<file path="config.mk">
export PLATFORM = ihp-sg13g2
export DESIGN_NAME = rc4_ksa_engine
export DESIGN_NICKNAME = d
export VERILOG_FILES = /design/src/rtl/rc4_pkg.sv /design/src/rtl/rc4_wait_ctr.sv /design/src/rtl/rc4_ksa_engine.sv
export SDC_FILE = /design/constraint.sdc
export NUM_CORES = 1
export LEC_CHECK = 0
export BUFFER_PORTS_ARGS = -buffer_cell sg13g2_buf_2
export CELL_PAD_IN_SITES_DETAIL_PLACEMENT = 0
export CELL_PAD_IN_SITES_GLOBAL_PLACEMENT = 1
export CORE_MARGIN = 24
export CORE_UTILIZATION = 45
export CTS_CLUSTER_DIAMETER = 50
export CTS_CLUSTER_SIZE = 7
export DETAILED_ROUTE_END_ITERATION = 10
export GPL_TIMING_DRIVEN = 0
export PLACE_DENSITY_LB_ADDON = 0.1
export SYNTH_ARGS = -nofsm -noshare
export SYNTH_HDL_FRONTEND = slang
export SYNTH_HIERARCHICAL = 1
export SYNTH_SLANG_ARGS = --single-unit
</file>
<file path="constraint.sdc">
create_clock -name clk -period 4.1 [get_ports clk]
set_input_delay 0.41 -clock clk [delete_from_list [all_inputs] [get_ports clk]]
set_output_delay 0.41 -clock clk [all_outputs]
set_load 0.01 [all_outputs]
</file>
<file path="src/rtl/rc4_pkg.sv">
// -----------------------------------------------------------------------------
// rc4_pkg
// Shared types and helpers for the RC4 engines.
//   ksa_state_e       : key-scheduling FSM state encoding
//   KSA_MAX_KEY_BYTES : largest supported key length in words
//   KSA_MAX_WORD_W    : largest supported S-memory word width
//   key_word()        : extracts word k of a flattened key (word 0 = MSB word)
// -----------------------------------------------------------------------------
package rc4_pkg;

   localparam int KSA_MAX_KEY_BYTES = 16;
   localparam int KSA_MAX_WORD_W    = 16;
   localparam int KSA_MAX_KEY_W     = KSA_MAX_KEY_BYTES * KSA_MAX_WORD_W;

   typedef enum logic [3:0] {
      S_IDLE   = 4'd0,
      S_INIT   = 4'd1,
      S_RD_I   = 4'd2,
      S_WAIT_I = 4'd3,
      S_CALC_J = 4'd4,
      S_RD_J   = 4'd5,
      S_WAIT_J = 4'd6,
      S_WR_I   = 4'd7,
      S_WR_J   = 4'd8,
      S_DONE   = 4'd9
   } ksa_state_e;

   // The key is zero-extended to the widest supported size so one function
   // serves every parameterisation; the caller truncates the result.
   function automatic logic [KSA_MAX_KEY_W-1:0] key_word(
      input logic [KSA_MAX_KEY_W-1:0] key,
      input int unsigned              key_bytes,
      input int unsigned              word_w,
      input int unsigned              k
   );
      logic [KSA_MAX_KEY_W-1:0] mask;
      mask = (KSA_MAX_KEY_W'(1'b1) << word_w) - KSA_MAX_KEY_W'(1'b1);
      return (key >> ((key_bytes - 32'd1 - k) * word_w)) & mask;
   endfunction

endpackage

</file>
<file path="src/rtl/rc4_wait_ctr.sv">
// -----------------------------------------------------------------------------
// rc4_wait_ctr
// Read-latency down-counter. Pulse load in the cycle that issues a memory
// address; expire is high in the last of the LAT following cycles, which is
// the cycle in which the read data may be captured.
//   clk    : clock
//   reset  : synchronous active-low reset
//   load   : restart the count
//   expire : count has reached zero
// -----------------------------------------------------------------------------
module rc4_wait_ctr #(
   parameter int LAT = 2
) (
   input  logic clk,
   input  logic reset,
   input  logic load,
   output logic expire
);

   localparam int CW = 2;

   logic [CW-1:0] cnt_r;

   // Down-counter: load LAT-1, decrement to zero and hold there.
   always_ff @(posedge clk) begin
      if (!reset) begin
         cnt_r <= {CW{1'b0}};
      end else if (load) begin
         cnt_r <= CW'(LAT - 1);
      end else if (cnt_r != {CW{1'b0}}) begin
         cnt_r <= cnt_r - CW'(1'b1);
      end else begin
         cnt_r <= cnt_r;
      end
   end

   assign expire = (cnt_r == {CW{1'b0}});

endmodule

</file>
<file path="src/rtl/rc4_ksa_engine.sv">
// -----------------------------------------------------------------------------
// rc4_ksa_engine
// RC4 key-scheduling engine driving one single-port S-memory:
//   for i = 0..N-1: j = j + S[i] + key[i mod KEY_BYTES]; swap S[i], S[j]
// Parameters: ADDR_W (N = 2**ADDR_W), KEY_BYTES (1..16), RD_LAT (1..4).
// Ports:
//   clk, reset (sync, active-low)
//   start      : level request, sampled in IDLE only
//   secret_key : KEY_BYTES words, word 0 in the MSBs
//   busy, done : handshake status (registered)
//   mem_addr, mem_wdata, mem_wren : S-memory command (registered)
//   mem_q      : S-memory read data, valid RD_LAT cycles after mem_addr
// Build option: KSA_INIT_EN adds an INIT phase writing S[a] = a before the
// key schedule; without it the memory must be initialised externally.
// -----------------------------------------------------------------------------
module rc4_ksa_engine
   import rc4_pkg::*;
#(
   parameter int ADDR_W    = 8,
   parameter int KEY_BYTES = 3,
   parameter int RD_LAT    = 2
) (
   input  logic                        clk,
   input  logic                        reset,
   input  logic                        start,
   input  logic [KEY_BYTES*ADDR_W-1:0] secret_key,
   output logic                        busy,
   output logic                        done,
   output logic [ADDR_W-1:0]           mem_addr,
   output logic [ADDR_W-1:0]           mem_wdata,
   output logic                        mem_wren,
   input  logic [ADDR_W-1:0]           mem_q
);

   localparam int KW = (KEY_BYTES > 1) ? $clog2(KEY_BYTES) : 1;
   localparam logic [ADDR_W-1:0] I_LAST = {ADDR_W{1'b1}};
   localparam logic [KW-1:0]     K_LAST = KW'(KEY_BYTES - 1);

   ksa_state_e        state_r, state_nxt_s;
   logic [ADDR_W-1:0] i_r, i_nxt_s;
   logic [ADDR_W-1:0] j_r, j_nxt_s;
   logic [KW-1:0]     k_r, k_nxt_s;
   logic [ADDR_W-1:0] si_r, si_nxt_s;
   logic [ADDR_W-1:0] sj_r, sj_nxt_s;
   logic [ADDR_W-1:0] addr_nxt_s, wdata_nxt_s;
   logic              wren_nxt_s, busy_nxt_s, done_nxt_s;
   logic              wait_load_s, wait_expire_s;
   logic [ADDR_W-1:0] key_k_s;

   assign key_k_s = ADDR_W'(key_word(KSA_MAX_KEY_W'(secret_key), KEY_BYTES, ADDR_W, 32'(k_r)));

   rc4_wait_ctr #(
      .LAT (RD_LAT)
   ) u_wait_ctr (
      .clk    (clk),
      .reset  (reset),
      .load   (wait_load_s),
      .expire (wait_expire_s)
   );

   // Next-state and next-output logic; every output is registered below.
   always_comb begin
      state_nxt_s = state_r;
      i_nxt_s     = i_r;
      j_nxt_s     = j_r;
      k_nxt_s     = k_r;
      si_nxt_s    = si_r;
      sj_nxt_s    = sj_r;
      addr_nxt_s  = mem_addr;
      wdata_nxt_s = mem_wdata;
      wren_nxt_s  = 1'b0;
      busy_nxt_s  = busy;
      done_nxt_s  = done;
      wait_load_s = 1'b0;

      case (state_r)
         S_IDLE: begin
            if (start) begin
               i_nxt_s    = {ADDR_W{1'b0}};
               j_nxt_s    = {ADDR_W{1'b0}};
               k_nxt_s    = {KW{1'b0}};
               busy_nxt_s = 1'b1;
`ifdef KSA_INIT_EN
               state_nxt_s = S_INIT;
`else
               state_nxt_s = S_RD_I;
`endif
            end else begin
               state_nxt_s = S_IDLE;
            end
         end
`ifdef KSA_INIT_EN
         // i doubles as the fill address; it wraps back to 0 for the schedule.
         S_INIT: begin
            addr_nxt_s  = i_r;
            wdata_nxt_s = i_r;
            wren_nxt_s  = 1'b1;
            i_nxt_s     = i_r + ADDR_W'(1'b1);
            if (i_r == I_LAST) begin
               state_nxt_s = S_RD_I;
            end else begin
               state_nxt_s = S_INIT;
            end
         end
`endif
         S_RD_I: begin
            addr_nxt_s  = i_r;
            wait_load_s = 1'b1;
            state_nxt_s = S_WAIT_I;
         end
         S_WAIT_I: begin
            if (wait_expire_s) begin
               si_nxt_s    = mem_q;
               state_nxt_s = S_CALC_J;
            end else begin
               state_nxt_s = S_WAIT_I;
            end
         end
         S_CALC_J: begin
            j_nxt_s     = j_r + si_r + key_k_s;
            state_nxt_s = S_RD_J;
         end
         S_RD_J: begin
            addr_nxt_s  = j_r;
            wait_load_s = 1'b1;
            state_nxt_s = S_WAIT_J;
         end
         S_WAIT_J: begin
            if (wait_expire_s) begin
               sj_nxt_s    = mem_q;
               state_nxt_s = S_WR_I;
            end else begin
               state_nxt_s = S_WAIT_J;
            end
         end
         S_WR_I: begin
            addr_nxt_s  = i_r;
            wdata_nxt_s = sj_r;
            wren_nxt_s  = 1'b1;
            state_nxt_s = S_WR_J;
         end
         // When i == j both writes carry the same value, so no special case.
         S_WR_J: begin
            addr_nxt_s  = j_r;
            wdata_nxt_s = si_r;
            wren_nxt_s  = 1'b1;
            if (k_r == K_LAST) begin
               k_nxt_s = {KW{1'b0}};
            end else begin
               k_nxt_s = k_r + KW'(1'b1);
            end
            if (i_r == I_LAST) begin
               busy_nxt_s  = 1'b0;
               done_nxt_s  = 1'b1;
               state_nxt_s = S_DONE;
            end else begin
               i_nxt_s     = i_r + ADDR_W'(1'b1);
               state_nxt_s = S_RD_I;
            end
         end
         // A new run requires start to drop first.
         S_DONE: begin
            if (!start) begin
               done_nxt_s  = 1'b0;
               state_nxt_s = S_IDLE;
            end else begin
               state_nxt_s = S_DONE;
            end
         end
         default: begin
            busy_nxt_s  = 1'b0;
            done_nxt_s  = 1'b0;
            state_nxt_s = S_IDLE;
         end
      endcase
   end

   // State, datapath and output registers.
   always_ff @(posedge clk) begin
      if (!reset) begin
         state_r   <= S_IDLE;
         i_r       <= {ADDR_W{1'b0}};
         j_r       <= {ADDR_W{1'b0}};
         k_r       <= {KW{1'b0}};
         si_r      <= {ADDR_W{1'b0}};
         sj_r      <= {ADDR_W{1'b0}};
         mem_addr  <= {ADDR_W{1'b0}};
         mem_wdata <= {ADDR_W{1'b0}};
         mem_wren  <= 1'b0;
         busy      <= 1'b0;
         done      <= 1'b0;
      end else begin
         state_r   <= state_nxt_s;
         i_r       <= i_nxt_s;
         j_r       <= j_nxt_s;
         k_r       <= k_nxt_s;
         si_r      <= si_nxt_s;
         sj_r      <= sj_nxt_s;
         mem_addr  <= addr_nxt_s;
         mem_wdata <= wdata_nxt_s;
         mem_wren  <= wren_nxt_s;
         busy      <= busy_nxt_s;
         done      <= done_nxt_s;
      end
   end

endmodule

</file>
# ---- Word level (Yosys, flattened, before mapping)
# Index checks and enable logic that the tools add are counted.
dict set report op_classes {
  addsub 6
  n_eq_ne 14
  shift 1
  n_mux 25
  n_bitwise 3
  n_reduce_logical 22
}
# op n
set ops {}
lappend ops {{one-hot mux 8 bit (2 select lines)} 4}
lappend ops {{one-hot mux 4 bit (9 select lines)} 1}
lappend ops {{right shift 24 x 32 -> 8 bit} 1}
lappend ops {{adder 8 bit} 2}
lappend ops {{equality test 4 x 3 -> 1 bit (second input constant)} 4}
lappend ops {{two-way mux 8 bit} 2}
lappend ops {{OR reduction 7 bit} 2}
lappend ops {{nonzero test 2 bit} 6}
lappend ops {{OR reduction 2 bit} 5}
lappend ops {{two-way mux 1 bit} 9}
lappend ops {{AND reduction 3 bit} 3}
lappend ops {{adder 8 x 1 -> 8 bit (second input constant)} 1}
lappend ops {{equality test 4 x 2 -> 1 bit (second input constant)} 2}
lappend ops {{equality test 4 bit (second input constant)} 2}
lappend ops {{equality test 8 bit (second input constant)} 1}
lappend ops {{two-way mux 4 bit} 2}
lappend ops {{inequality test 2 bit (second input constant)} 4}
lappend ops {{AND reduction 2 bit} 4}
lappend ops {{two-way mux 2 bit} 3}
lappend ops {{one-hot mux 1 bit (3 select lines)} 2}
lappend ops {{logical NOT 4 bit} 1}
lappend ops {{one-hot mux 2 bit (2 select lines)} 1}
lappend ops {{two-way mux 3 bit} 1}
lappend ops {{NOT 1 bit} 3}
lappend ops {{other kinds (5)} 5}
dict set report word_totals {
  reg_bits 59
  input_bits 35
  out_inout_bits 19
  word_cells 84
}

# ---- Logic depth before layout (Yosys ltp)
# Gate-level depths: netlist (run 1).
dict set report logic_depth {
  word_depth 4
  mapped_depth 14
  ltp_nobuf 11
}

# ---- Hierarchy
# The synthesis (run 1) kept the hierarchy.
# module n_inst cells_each area_per_inst_um2 seq_area_each_um2
set modules_own_cells {}
lappend modules_own_cells {rc4_ksa_engine 1 465 6767.1 2792.4}
lappend modules_own_cells {rc4_wait_ctr 1 9 161.5 98.0}

# ---- Worst setup path before layout (run 1)
# Ideal clock, no wire load.
dict set report synth_path {
  kind {input to register}
  startpoint {input secret_key[18]}
  endpoint {register j_r[7]}
  setup_time_ns 0.121
  t_arrival_ns 1.886
  t_required_ns 3.979
  slack_ns 2.093
  path_stages 12
  path_buffers 1
  path_cell_list {mux2_1 > mux2_1 > xnor2_1 > o21ai_1 > nand4_1 > buf_4 > nor4_2 > nor4_2 > a221oi_1 > o21ai_1 > or4_1 > nand3_1}
}
dict set report synth_between {
  elab_chain_len 3
}
# item line_no
set synth_rtl {}
lappend synth_rtl {{start: declaration} rc4_ksa_engine.sv:26} ;# input logic [KEY_BYTES*ADDR_W-1:0] secret_key,
lappend synth_rtl {{right shift 24 x 32 -> 8 bit} rc4_pkg.sv:38} ;# return (key >> ((key_bytes - 32'd1 - k) * word_w)) & mask;
lappend synth_rtl {{adder 8 bit} rc4_ksa_engine.sv:120} ;# j_nxt_s = j_r + si_r + key_k_s;
lappend synth_rtl {{one-hot mux 8 bit (2 select lines)} rc4_ksa_engine.sv:76} ;# case (state_r)
lappend synth_rtl {{end signal: assignment} rc4_ksa_engine.sv:183} ;# j_r <= {ADDR_W{1'b0}};
lappend synth_rtl {{end signal: assignment} rc4_ksa_engine.sv:195} ;# j_r <= j_nxt_s;
lappend synth_rtl {{end: declaration} rc4_ksa_engine.sv:41} ;# logic [ADDR_W-1:0] j_r, j_nxt_s;
# No other way between the ends.
# A chain may end at the register's enable or synchronous reset.

# ---- Worst setup path in the final report (run 1)
dict set report layout_path {
  startpoint {register k_r[0]}
  endpoint {register j_r[7]}
}
dict set report layout_between {
  elab_chain_len 4
}
# item line_no
set layout_rtl {}
lappend layout_rtl {{start: declaration} rc4_ksa_engine.sv:42} ;# logic [KW-1:0] k_r, k_nxt_s;
lappend layout_rtl {{start signal: assignment} rc4_ksa_engine.sv:184} ;# k_r <= {KW{1'b0}};
lappend layout_rtl {{start signal: assignment} rc4_ksa_engine.sv:196} ;# k_r <= k_nxt_s;
lappend layout_rtl {{subtractor 2 x 2 -> 3 bit} rc4_pkg.sv:38}
lappend layout_rtl {{right shift 24 x 32 -> 8 bit} rc4_pkg.sv:38}
lappend layout_rtl {{adder 8 bit} rc4_ksa_engine.sv:120}
lappend layout_rtl {{one-hot mux 8 bit (2 select lines)} rc4_ksa_engine.sv:76}
# No other way between the ends.

==> impl_metrics.py, run 1 <==
metrics = {
    "detailed_routing": {
        "wl_metal4_microns": 482,
        "final_antenna_net_count": 0,
        "firstDrtPassIters": 4,
        "via_per_inst": 5.647,
        "drt_iter0_markers": 198,
        "routed_wirelength_microns": 14600,
        "routed.top_layer": "Metal4",
        "metal3WireLength_microns": 6440,
        "vias": 3535,
        "drc_errors": 0,
        "wl_metal2_microns": 7681,
        "wire_per_inst_microns": 23.33,
    },
    "global_route": {
        "grt_pass1_wl_microns": 23460,
        "antenna_found_initial": 0,
        "grt_pass1_vias": 3650,
        "grt_max_degree": 17,
        "grt_use_total_pct": 7.030,
        "grt.overflow.total": 0,
    },
    "floorplanning": {
        "dieHeight_microns": 172.1,
        "dieArea_sq_mm": 0.02962,
        "ios": 54,
        "taps": 0,
        "start_util_pct": 46.26,
        "num_rows": 32,
        "die_w_microns": 172.1,
        "core_area_sq_mm": 0.01498,
    },
    "place": {
        "io_buffer_count": 53,
        "place_inst": 604,
        "place_ws_ns": 1.735,
        "globalplace.congestion": 0.4856,
        "dp_hpwl_microns": 11750,
    },
    "worst_setup_path": {
        "reg2reg_from": "k_r[0]",
        "crit_fanout": 8,
        "end_kind": "flop",
        "worstPathRequired_ns": 4.30,
        "rr_worst_depth": 15,
        "start_kind": "flop",
        "startpoint": "k_r[0]",
        "ff2ff_setup_slack_ns": 1.76,
        "crit_type": "flop to flop",
        "worstPathArrival_ns": 2.54,
        "r2r_end": "j_r[7]",
    },
    "timing": {
        "finalSetupTns_ns": 0,
        "worst_pin_slew_ns": 0.3861,
        "fin_ws_ns": 1.763,
        "setup_viol": 0,
        "period_needed_ns": 2.337,
        "finalCritPeriodShare_pct": 57.00,
        "slew_viol_final": 0,
        "drv_fanout": 1,
        "relSlewSlack_pct": 84.60,
        "rsz0062_at_grt": "false",
        "finalClockSkew_ns": 0.004674,
        "final_hold_viol_count": 0,
        "clock.fmax_mhz": 427.9,
    },
    "cts": {
        "cts_buffers": 17,
        "cts.path.max_buffers": 2,
        "htree_levels": 4,
        "hold_buffers": 0,
        "cts_tree": "built",
        "cts.sinks": 59,
        "postCtsSetupRepairBufs": 0,
        "cts.repair.resized": 0,
        "clk_pin_slew_ns": 0.03,
        "worstSkewPairLatency_ns": 0.33,
        "cts_root_buf": "buf_4",
    },
    "synth": {
        "ys_seq_area_share_pct": 41.72,
        "synth_common_cells": "dfrbpq_1 (59), nand2_1 (57), nor2_1 (52)",
        "ys_warn_count": 4,
        "ys_ff_latch": 59,
        "synth_area_sq_mm": 0.006929,
        "yosysTopAreaCell": "dfrbpq_1",
        "synthTopCellsByArea": "dfrbpq_1 (42%), mux2_1 (6.3%), nand2_1 (6.0%), a21oi_1 (5.6%), nor2_1 (5.4%)",
        "synth_top_area_share_pct": 41.72,
        "yosysMostFrequentCell": "dfrbpq_1",
        "postSynthCellCount": 474,
        "avgSynthCellArea_sq_um": 14.62,
        "synthFlopType": "dfrbpq_1",
        "yosysUniqueCellTypes": 34,
    },
    "cells_and_area": {
        "layout.cells.non_filler": 626,
        "final_layout_size_suffix_gt1_share_pct": 13.42,
        "final_util_pct": 56.00,
        "syn_to_final_growth_pct": 21.05,
        "seq_area_sq_mm": 0.002890,
        "multi_input_area_sq_mm": 0.003631,
        "nets": 658,
        "antenna_cells": 0,
        "fillers": 897,
    },
    "power": {
        "p_per_area_mw_per_mm2": 171.9,
        "p_leak_nw": 439.5,
        "ir_drop_mv": 4.324,
    },
    "job": {
        "cap_violations": 0,
    },
    "min_path": {
        "hold_end": "u_wait_ctr/cnt_r[0]",
        "hp-class": "input port to flop",
        "hold_path_depth": 3,
        "min_from": "reset",
    },
    "status": {
        "violations": "fanout limit",
        "status": "finished, violations left",
    },
}
-- final cells by class --
cell class	count	area share (%)
plain buffers	37	3.721
clock buffers	17	4.672
clock inverters	5	0.3245
inverters	14	0.9734
multi-input cells	362	43.28
flip-flops and latches	59	34.46
tie cells	59	5.105
repair buffers	73	7.463
-- per-layer routing --
metal	track usage, %	up-vias
Metal3	11.18	67
Metal2	17.65	1541
Metal4	0	0
Metal5	0	-
Metal1	-	1927
-- power by group --
part           internal (W)  switching (W)
registers          0.000807     0.00000639
clock network      0.000297       0.000168
logic             0.0000687      0.0000948
-- worst max-delay path, stage by stage, from the launching register on --
cell,delay [ns]
dfrbpq_1,0.19
buf_8,0.08
buf_8,0.07
buf_1,0.19
nor2b_1,0.07
mux2_1,0.16
xnor2_1,0.18
o21ai_1,0.13
nand4_1,0.13
buf_4,0.12
nor4_2,0.16
nor4_2,0.12
a221oi_1,0.16
o21ai_1,0.16
or4_1,0.23
nand3_1,0.04
-- logic make-up (layout without fill, tap and decap cells) --
kind of cell,after synthesis,count (layout),share of synthesized area (%)
xor+xnor,26,26,5.447
mux,24,24,6.285
compound gates,101,101,14.21
buf+inv,51,146,5.683
other cells,2,59,0.2095
simple gates,211,211,26.45
flops,59,59,41.72
-- registers in the layout (all words and copies together) (netlist names), 2 cells and up --
signal            flops
sj_r                  8
j_r                   8
state_r               4
i_r                   8
k_r                   2
si_r                  8
u_wait_ctr/cnt_r      2
mem_addr              8
mem_wdata             8
-- how the worst max path moves through the flow --
stage / end / slack (ns) / cells after the start
6_report: j_r[7] / 1.76 / 15
5_1_grt: j_r[7] / 1.52 / 15
4_1_cts: j_r[7] / 1.75 / 15
3_5_place_dp: j_r[7] / 1.74 / 13
3_3_place_gp: j_r[7] / 1.76 / 13
2_1_floorplan: j_r[7] / 2.09 / 12
-- metrics by stage --
step	power (W)	instance area [sq um]	hold slack, ns
2_1_floorplan	0.0009296	7343	0.2738
3_3_place_gp	0.0009772	7824	0.2848
3_5_place_dp	0.0009849	7969	0.2915
4_1_cts	0.001454	8388	0.2381
5_1_grt	0.001503	8388	0.2397
6_report	0.001442	8388	0.2472
-- placed cells by master, fill, tap and decap left out, drive strengths merged --
| cell | count |
|---|---|
| a21o | 5 |
| and3 | 2 |
| nand2 | 58 |
| inv | 19 |
| or4 | 4 |
| a221oi | 4 |
| or2 | 2 |
| a22oi | 16 |
| buf | 127 |
| mux2 | 24 |
| and2 | 11 |
| nand2b | 11 |
| nor2b | 14 |
| dfrbpq | 59 |
| tiehi | 59 |
| o21ai | 33 |
| xnor2 | 18 |
| nor2 | 52 |
| xor2 | 8 |
| nor3 | 19 |
| nand3b | 3 |
| and4 | 1 |
| nand4 | 7 |
| a21oi | 43 |
| nor4 | 3 |
| nand3 | 24 |
Note: power is estimated with default switching activity, not from simulation.
==> inputs of run 2 (changes only) <==
==> constraint.sdc (replaced) <==
create_clock -name clk -period 2.4 [get_ports clk]
set_input_delay 0.24 -clock clk [delete_from_list [all_inputs] [get_ports clk]]
set_output_delay 0.24 -clock clk [all_outputs]
set_load 0.01 [all_outputs]
==> impl_metrics.py, run 2 (same netlist as run 1, synthesis figures left out) <==
metrics = {
    "status": {
        "violations": "fanout limit",
        "status": "finished, violations left",
    },
    "worst_setup_path": {
        "ff2ff_setup_slack_ns": 0.19,
        "crit_type": "flop to flop",
        "rr_worst_depth": 15,
        "startpoint": "k_r[0]",
        "r2r_end": "j_r[7]",
        "critPathSlowestCell": "nand4_1",
        "end_kind": "flop",
        "critical_path_depth": 15,
        "worstPathRequired_ns": 2.60,
        "cp_cell_sequence": "buf_8 > nor2b_2 > buf_2 > a22oi_1 > nand4_1 > nand3_1 > nand4_1 > buf_4 > nor4_2 > nor4_2 > a221oi_1 > o21ai_1 > buf_2 > or4_1 > nand3_1",
        "slowest_delay_ns": 0.26,
        "path_delay_family": "simple AND/OR/NAND/NOR gates",
        "crit_buf_inv": 4,
        "crit_fanout": 7,
        "worstPathArrival_ns": 2.41,
        "start_kind": "flop",
        "cp-endpoint": "j_r[7]",
        "reg2reg_from": "k_r[0]",
    },
    "detailed_routing": {
        "final_antenna_net_count": 0,
        "vias": 3558,
        "wire_per_inst_microns": 23.32,
        "wl_metal4_microns": 254,
        "firstDrtPassIters": 4,
        "via_per_inst": 5.648,
        "metal3WireLength_microns": 6397,
        "drc_errors": 0,
        "drt_iter0_markers": 227,
        "routed_wirelength_microns": 14690,
        "wl_metal2_microns": 8034,
    },
    "min_path": {
        "hold_path_depth": 3,
        "hp-class": "input port to flop",
    },
    "floorplanning": {
        "dieHeight_microns": 172.1,
        "taps": 0,
        "ios": 54,
        "start_util_pct": 46.26,
        "dieArea_sq_mm": 0.02962,
        "die_w_microns": 172.1,
        "core_area_sq_mm": 0.01498,
        "num_rows": 32,
    },
    "global_route": {
        "grt_pass1_vias": 3650,
        "grt_pass1_wl_microns": 23460,
        "grt_use_total_pct": 7.030,
        "antenna_found_initial": 0,
        "grt.overflow.total": 0,
        "grt_max_degree": 17,
    },
    "place": {
        "globalplace.congestion": 0.4856,
        "place_ws_ns": 0.06848,
        "io_buffer_count": 53,
        "dp_hpwl_microns": 11750,
    },
    "cts": {
        "cts.sinks": 59,
        "htree_levels": 4,
        "cts_buffers": 17,
        "worstSkewPairLatency_ns": 0.33,
        "cts.path.max_buffers": 2,
        "hold_buffers": 0,
        "clk_pin_slew_ns": 0.03,
        "cts_root_buf": "buf_4",
        "cts_tree": "built",
    },
    "cells_and_area": {
        "antenna_cells": 0,
        "syn_to_final_growth_pct": 21.55,
        "final_layout_size_suffix_gt1_share_pct": 13.81,
        "final_cell_mix": "dfrbpq_1 (59), tiehi (59), buf_2 (58)",
        "nets": 662,
    },
    "timing": {
        "clock.fmax_mhz": 451.5,
        "final_hold_viol_count": 0,
        "whs_ns": 0.07601,
        "slew_viol_final": 0,
        "period_needed_ns": 2.215,
        "setup_viol": 0,
        "fin_ws_ns": 0.1853,
        "drv_fanout": 1,
        "finalCritPeriodShare_pct": 92.28,
        "relSlewSlack_pct": 84.58,
        "finalSetupTns_ns": 0,
        "worst_pin_slew_ns": 0.3867,
        "finalClockSkew_ns": 0.004338,
    },
    "power": {
        "pwr-share-comb_pct": 11.5,
        "p_seq_share_pct": 56.4,
        "p_leak_nw": 437.8,
        "swShare_pct": 18.70,
        "intPower_w": 0.002005,
        "ir_drop_mv": 7.387,
        "p_total_w": 0.002466,
        "clockPowerShare_pct": 32.2,
        "power_switching_w": 0.0004612,
        "p_per_area_mw_per_mm2": 292.8,
    },
    "job": {
        "cap_violations": 0,
    },
}
run 2: metrics by stage:
step | instances | instance area [sq um] | util (%)
global placement | 584 | 7824 | 52.23
global route | 630 | 8422 | 56.23
detailed placement | 604 | 7969 | 53.20
floorplan | 531 | 7343 | -
finish | 630 | 8422 | 56.23
CTS | 626 | 8388 | 56.00
run 2: final cells by class:
class | instances | area (sq um)
fill | 896 | 6557
multi-input combinational | 362 | 3631
sequential | 59 | 2890
timing repair buffer | 77 | 660.4
tie | 59 | 428.2
clock buffer | 17 | 391.9
buffer | 37 | 312.1
inverter | 14 | 81.65
clock inverter | 5 | 27.22
run 2: what timing repair did:
action	in CTS	in global routing
endpoints found under the hold margin	0	0
gates resized for setup	0	1
setup buffers	0	4
setup endpoints to repair	0	3
run 2: how the worst min path moves through the flow:
stage	from	endpoint	slack, ns
4_1_cts	reset	u_wait_ctr/cnt_r[0]	0.07
3_5_place_dp	u_wait_ctr/cnt_r[0]	u_wait_ctr/cnt_r[1]	0.29
6_report	reset	u_wait_ctr/cnt_r[0]	0.08
2_1_floorplan	u_wait_ctr/cnt_r[1]	u_wait_ctr/cnt_r[1]	0.27
5_1_grt	reset	u_wait_ctr/cnt_r[0]	0.07
3_3_place_gp	u_wait_ctr/cnt_r[1]	u_wait_ctr/cnt_r[1]	0.28
run 2: routing by layer:
layer | vias to the layer above | global-route usage (%) | share of wire (%)
Metal1 | 1933 | - | -
Metal2 | 1556 | 17.65 | 55
Metal3 | 67 | 11.18 | 44
Metal4 | 2 | 0 | 1.7
Metal5 | - | 0 | 0.027
run 2: power groups by stage:
| stage | Combinational [W] | Sequential, W | Clock [W] |
|---|---|---|---|
| after global placement | 0.000267 | 0.00140 | 0 |
| after global routing | 0.000317 | 0.00139 | 0.000861 |
| after CTS | 0.000280 | 0.00139 | 0.000813 |
| final | 0.000282 | 0.00139 | 0.000794 |
| after floorplan | 0.000182 | 0.00141 | 0 |
| after detailed placement | 0.000279 | 0.00140 | 0 |
run 2: worst min-delay path: cells and delay by family:
family	cells	cell delay (ns)
AOI/OAI and AO/OA	1	0.03
buffers and inverters	2	0.10
==> inputs of run 3 (changes only) <==
--- a/config.mk
+++ b/config.mk
@@ -6,10 +6,11 @@
 export NUM_CORES = 1
 export LEC_CHECK = 0
 export BUFFER_PORTS_ARGS = -buffer_cell sg13g2_buf_2
+export CAP_MARGIN = 25
 export CELL_PAD_IN_SITES_DETAIL_PLACEMENT = 0
 export CELL_PAD_IN_SITES_GLOBAL_PLACEMENT = 1
 export CORE_MARGIN = 24
-export CORE_UTILIZATION = 45
+export CORE_UTILIZATION = 42
 export CTS_CLUSTER_DIAMETER = 50
 export CTS_CLUSTER_SIZE = 7
 export DETAILED_ROUTE_END_ITERATION = 10
==> constraint.sdc (replaced) <==
create_clock -name clk -period 2 [get_ports clk]
set_input_delay 0.2 -clock clk [delete_from_list [all_inputs] [get_ports clk]]
set_output_delay 0.2 -clock clk [all_outputs]
set_load 0.01 [all_outputs]
==> impl_metrics.py, run 3 (same netlist as run 1, synthesis figures left out) <==
metrics = {
    "detailed_routing": {
        "drc_errors": 0,
        "routed_wirelength_microns": 15530,
        "firstDrtPassIters": 4,
        "wl_metal2_microns": 8495,
        "metal3WireLength_microns": 6550,
        "drt_iter0_markers": 177,
        "wire_per_inst_microns": 23.60,
        "final_antenna_net_count": 0,
        "vias": 3700,
        "via_per_inst": 5.623,
        "wl_metal4_microns": 485,
    },
    "global_route": {
        "busiest_layer": "Metal2",
        "grt_max_degree": 17,
        "grt_pass1_wl_microns": 24470,
        "grt.overflow.total": 0,
        "antenna_found_initial": 0,
        "grt_pass1_vias": 3813,
        "metal4_usage_pct": 0,
        "grt_use_total_pct": 6.968,
        "grt_use_metal3_pct": 10.75,
        "gr-usage-metal2_pct": 17.92,
    },
    "worst_setup_path": {
        "end_kind": "flop",
        "crit_type": "flop to flop",
        "crit_fanout": 6,
        "ff2ff_setup_slack_ns": -0.12,
        "start_kind": "flop",
        "worstPathArrival_ns": 2.33,
        "crit_buf_inv": 2,
        "cp_cell_sequence": "buf_8 > mux2_1 > a22oi_1 > nand4_1 > nand3_1 > nand4_1 > buf_4 > a22oi_1 > nand2_2 > a221oi_1 > o21ai_1 > or4_1 > nand3_1",
        "critPathSlowestCell": "nand4_1",
        "worstPathRequired_ns": 2.21,
        "rr_worst_depth": 13,
        "slowest_delay_ns": 0.22,
        "path_delay_family": "simple AND/OR/NAND/NOR gates",
        "critical_path_depth": 13,
    },
    "floorplanning": {
        "dieArea_sq_mm": 0.03113,
        "ios": 54,
        "die_w_microns": 176.4,
        "start_util_pct": 43.34,
        "core_area_sq_mm": 0.01599,
        "dieHeight_microns": 176.4,
        "taps": 0,
        "num_rows": 33,
    },
    "min_path": {
        "hold_path_depth": 3,
        "hp-class": "input port to flop",
    },
    "cells_and_area": {
        "nets": 690,
        "fillers": 958,
        "mostFrequentLayoutCell": "buf_1",
        "antenna_cells": 0,
        "final_util_pct": 54.59,
        "fin_area_sq_mm": 0.008727,
        "final_cell_mix": "buf_1 (79), tiehi (59), dfrbpq_1 (58)",
        "final_layout_size_suffix_gt1_share_pct": 14.13,
        "syn_to_final_growth_pct": 25.95,
        "layout.cells.non_filler": 658,
    },
    "place": {
        "globalplace.congestion": 0.5181,
        "place_inst": 604,
        "place_ws_ns": -0.3143,
        "post_dp_cell_area_sq_mm": 0.007969,
        "io_buffer_count": 53,
        "dp_hpwl_microns": 11920,
    },
    "cts": {
        "clk_pin_slew_ns": 0.03,
        "cts_root_buf": "buf_4",
        "worstSkewPairLatency_ns": 0.33,
        "htree_levels": 4,
        "cts.path.max_buffers": 2,
        "cts_tree": "built",
        "cts.sinks": 59,
        "cts_buffers": 17,
    },
    "timing": {
        "slew_viol_final": 0,
        "drv_fanout": 1,
        "rsz0062_at_grt": "true",
        "relSlewSlack_pct": 83.79,
        "clock.fmax_mhz": 472.2,
        "setup_viol": 5,
        "finalClockSkew_ns": 0.004408,
        "whs_ns": 0.02268,
        "finalCritPeriodShare_pct": 105.9,
        "worst_pin_slew_ns": 0.4064,
        "fin_ws_ns": -0.1177,
        "period_needed_ns": 2.118,
        "final_hold_viol_count": 0,
    },
    "power": {
        "p_per_area_mw_per_mm2": 343.2,
        "p_leak_nw": 489.5,
        "ir_drop_mv": 3.051,
    },
    "status": {
        "violations": "fanout limit, setup timing",
        "status": "finished, violations left",
    },
    "job": {
        "cap_violations": 0,
    },
}
## run 3: through the flow
stage,total power (W),setup TNS [ns]
3_3_place_gp,0.002005,-0.3806
3_5_place_dp,0.002020,-0.9337
2_1_floorplan,0.001906,0
6_report,0.002995,-0.4219
4_1_cts,0.003012,-0.3888
5_1_grt,0.003116,-1.029
## run 3: path summary, 6_finish.rpt
check                       from             endpoint
max                       k_r[0]               j_r[7]
min                        reset  u_wait_ctr/cnt_r[0]
max reg2reg               k_r[0]               j_r[7]
min reg2reg  u_wait_ctr/cnt_r[1]  u_wait_ctr/cnt_r[1]
## run 3: area by class of cell
cell class,count,area (sq um),share of cell area [%]
buffer,37,348.4,3.992
clock buffer,17,391.9,4.491
clock inverter,5,27.22,0.3119
inverter,14,81.65,0.9356
multi-input combinational,362,3640,41.70
sequential,59,2892,33.14
tie,59,428.2,4.906
timing repair buffer,105,918.1,10.52
## run 3: worst register-to-register path: stages, from the launching register on
cell and delay, ns:
dfrbpq_2 0.19, buf_8 0.08, mux2_1 0.16, a22oi_1 0.14
nand4_1 0.22, nand3_1 0.11, nand4_1 0.15, buf_4 0.13
a22oi_1 0.14, nand2_2 0.08, a221oi_1 0.18, o21ai_1 0.16
or4_1 0.21, nand3_1 0.04
## run 3: report_power, final
| part | total, W | switching [W] | internal, W |
|---|---|---|---|
| registers | 0.00167 | 0.0000132 | 0.00165 |
| clock network | 0.000976 | 0.000367 | 0.000609 |
| logic | 0.000351 | 0.000201 | 0.000150 |
## run 3: metal layers
layer	share of wire [%]	up-vias
Metal1	-	1979
Metal5	0	-
Metal2	55	1613
Metal4	3.1	0
Metal3	42	108
## run 3: timing repair
action,4_1_cts,5_1_grt
gates resized for setup,11,5
hold buffers,0,0
setup buffers,28,9
pin swaps,22,22
setup endpoints to repair,4,6
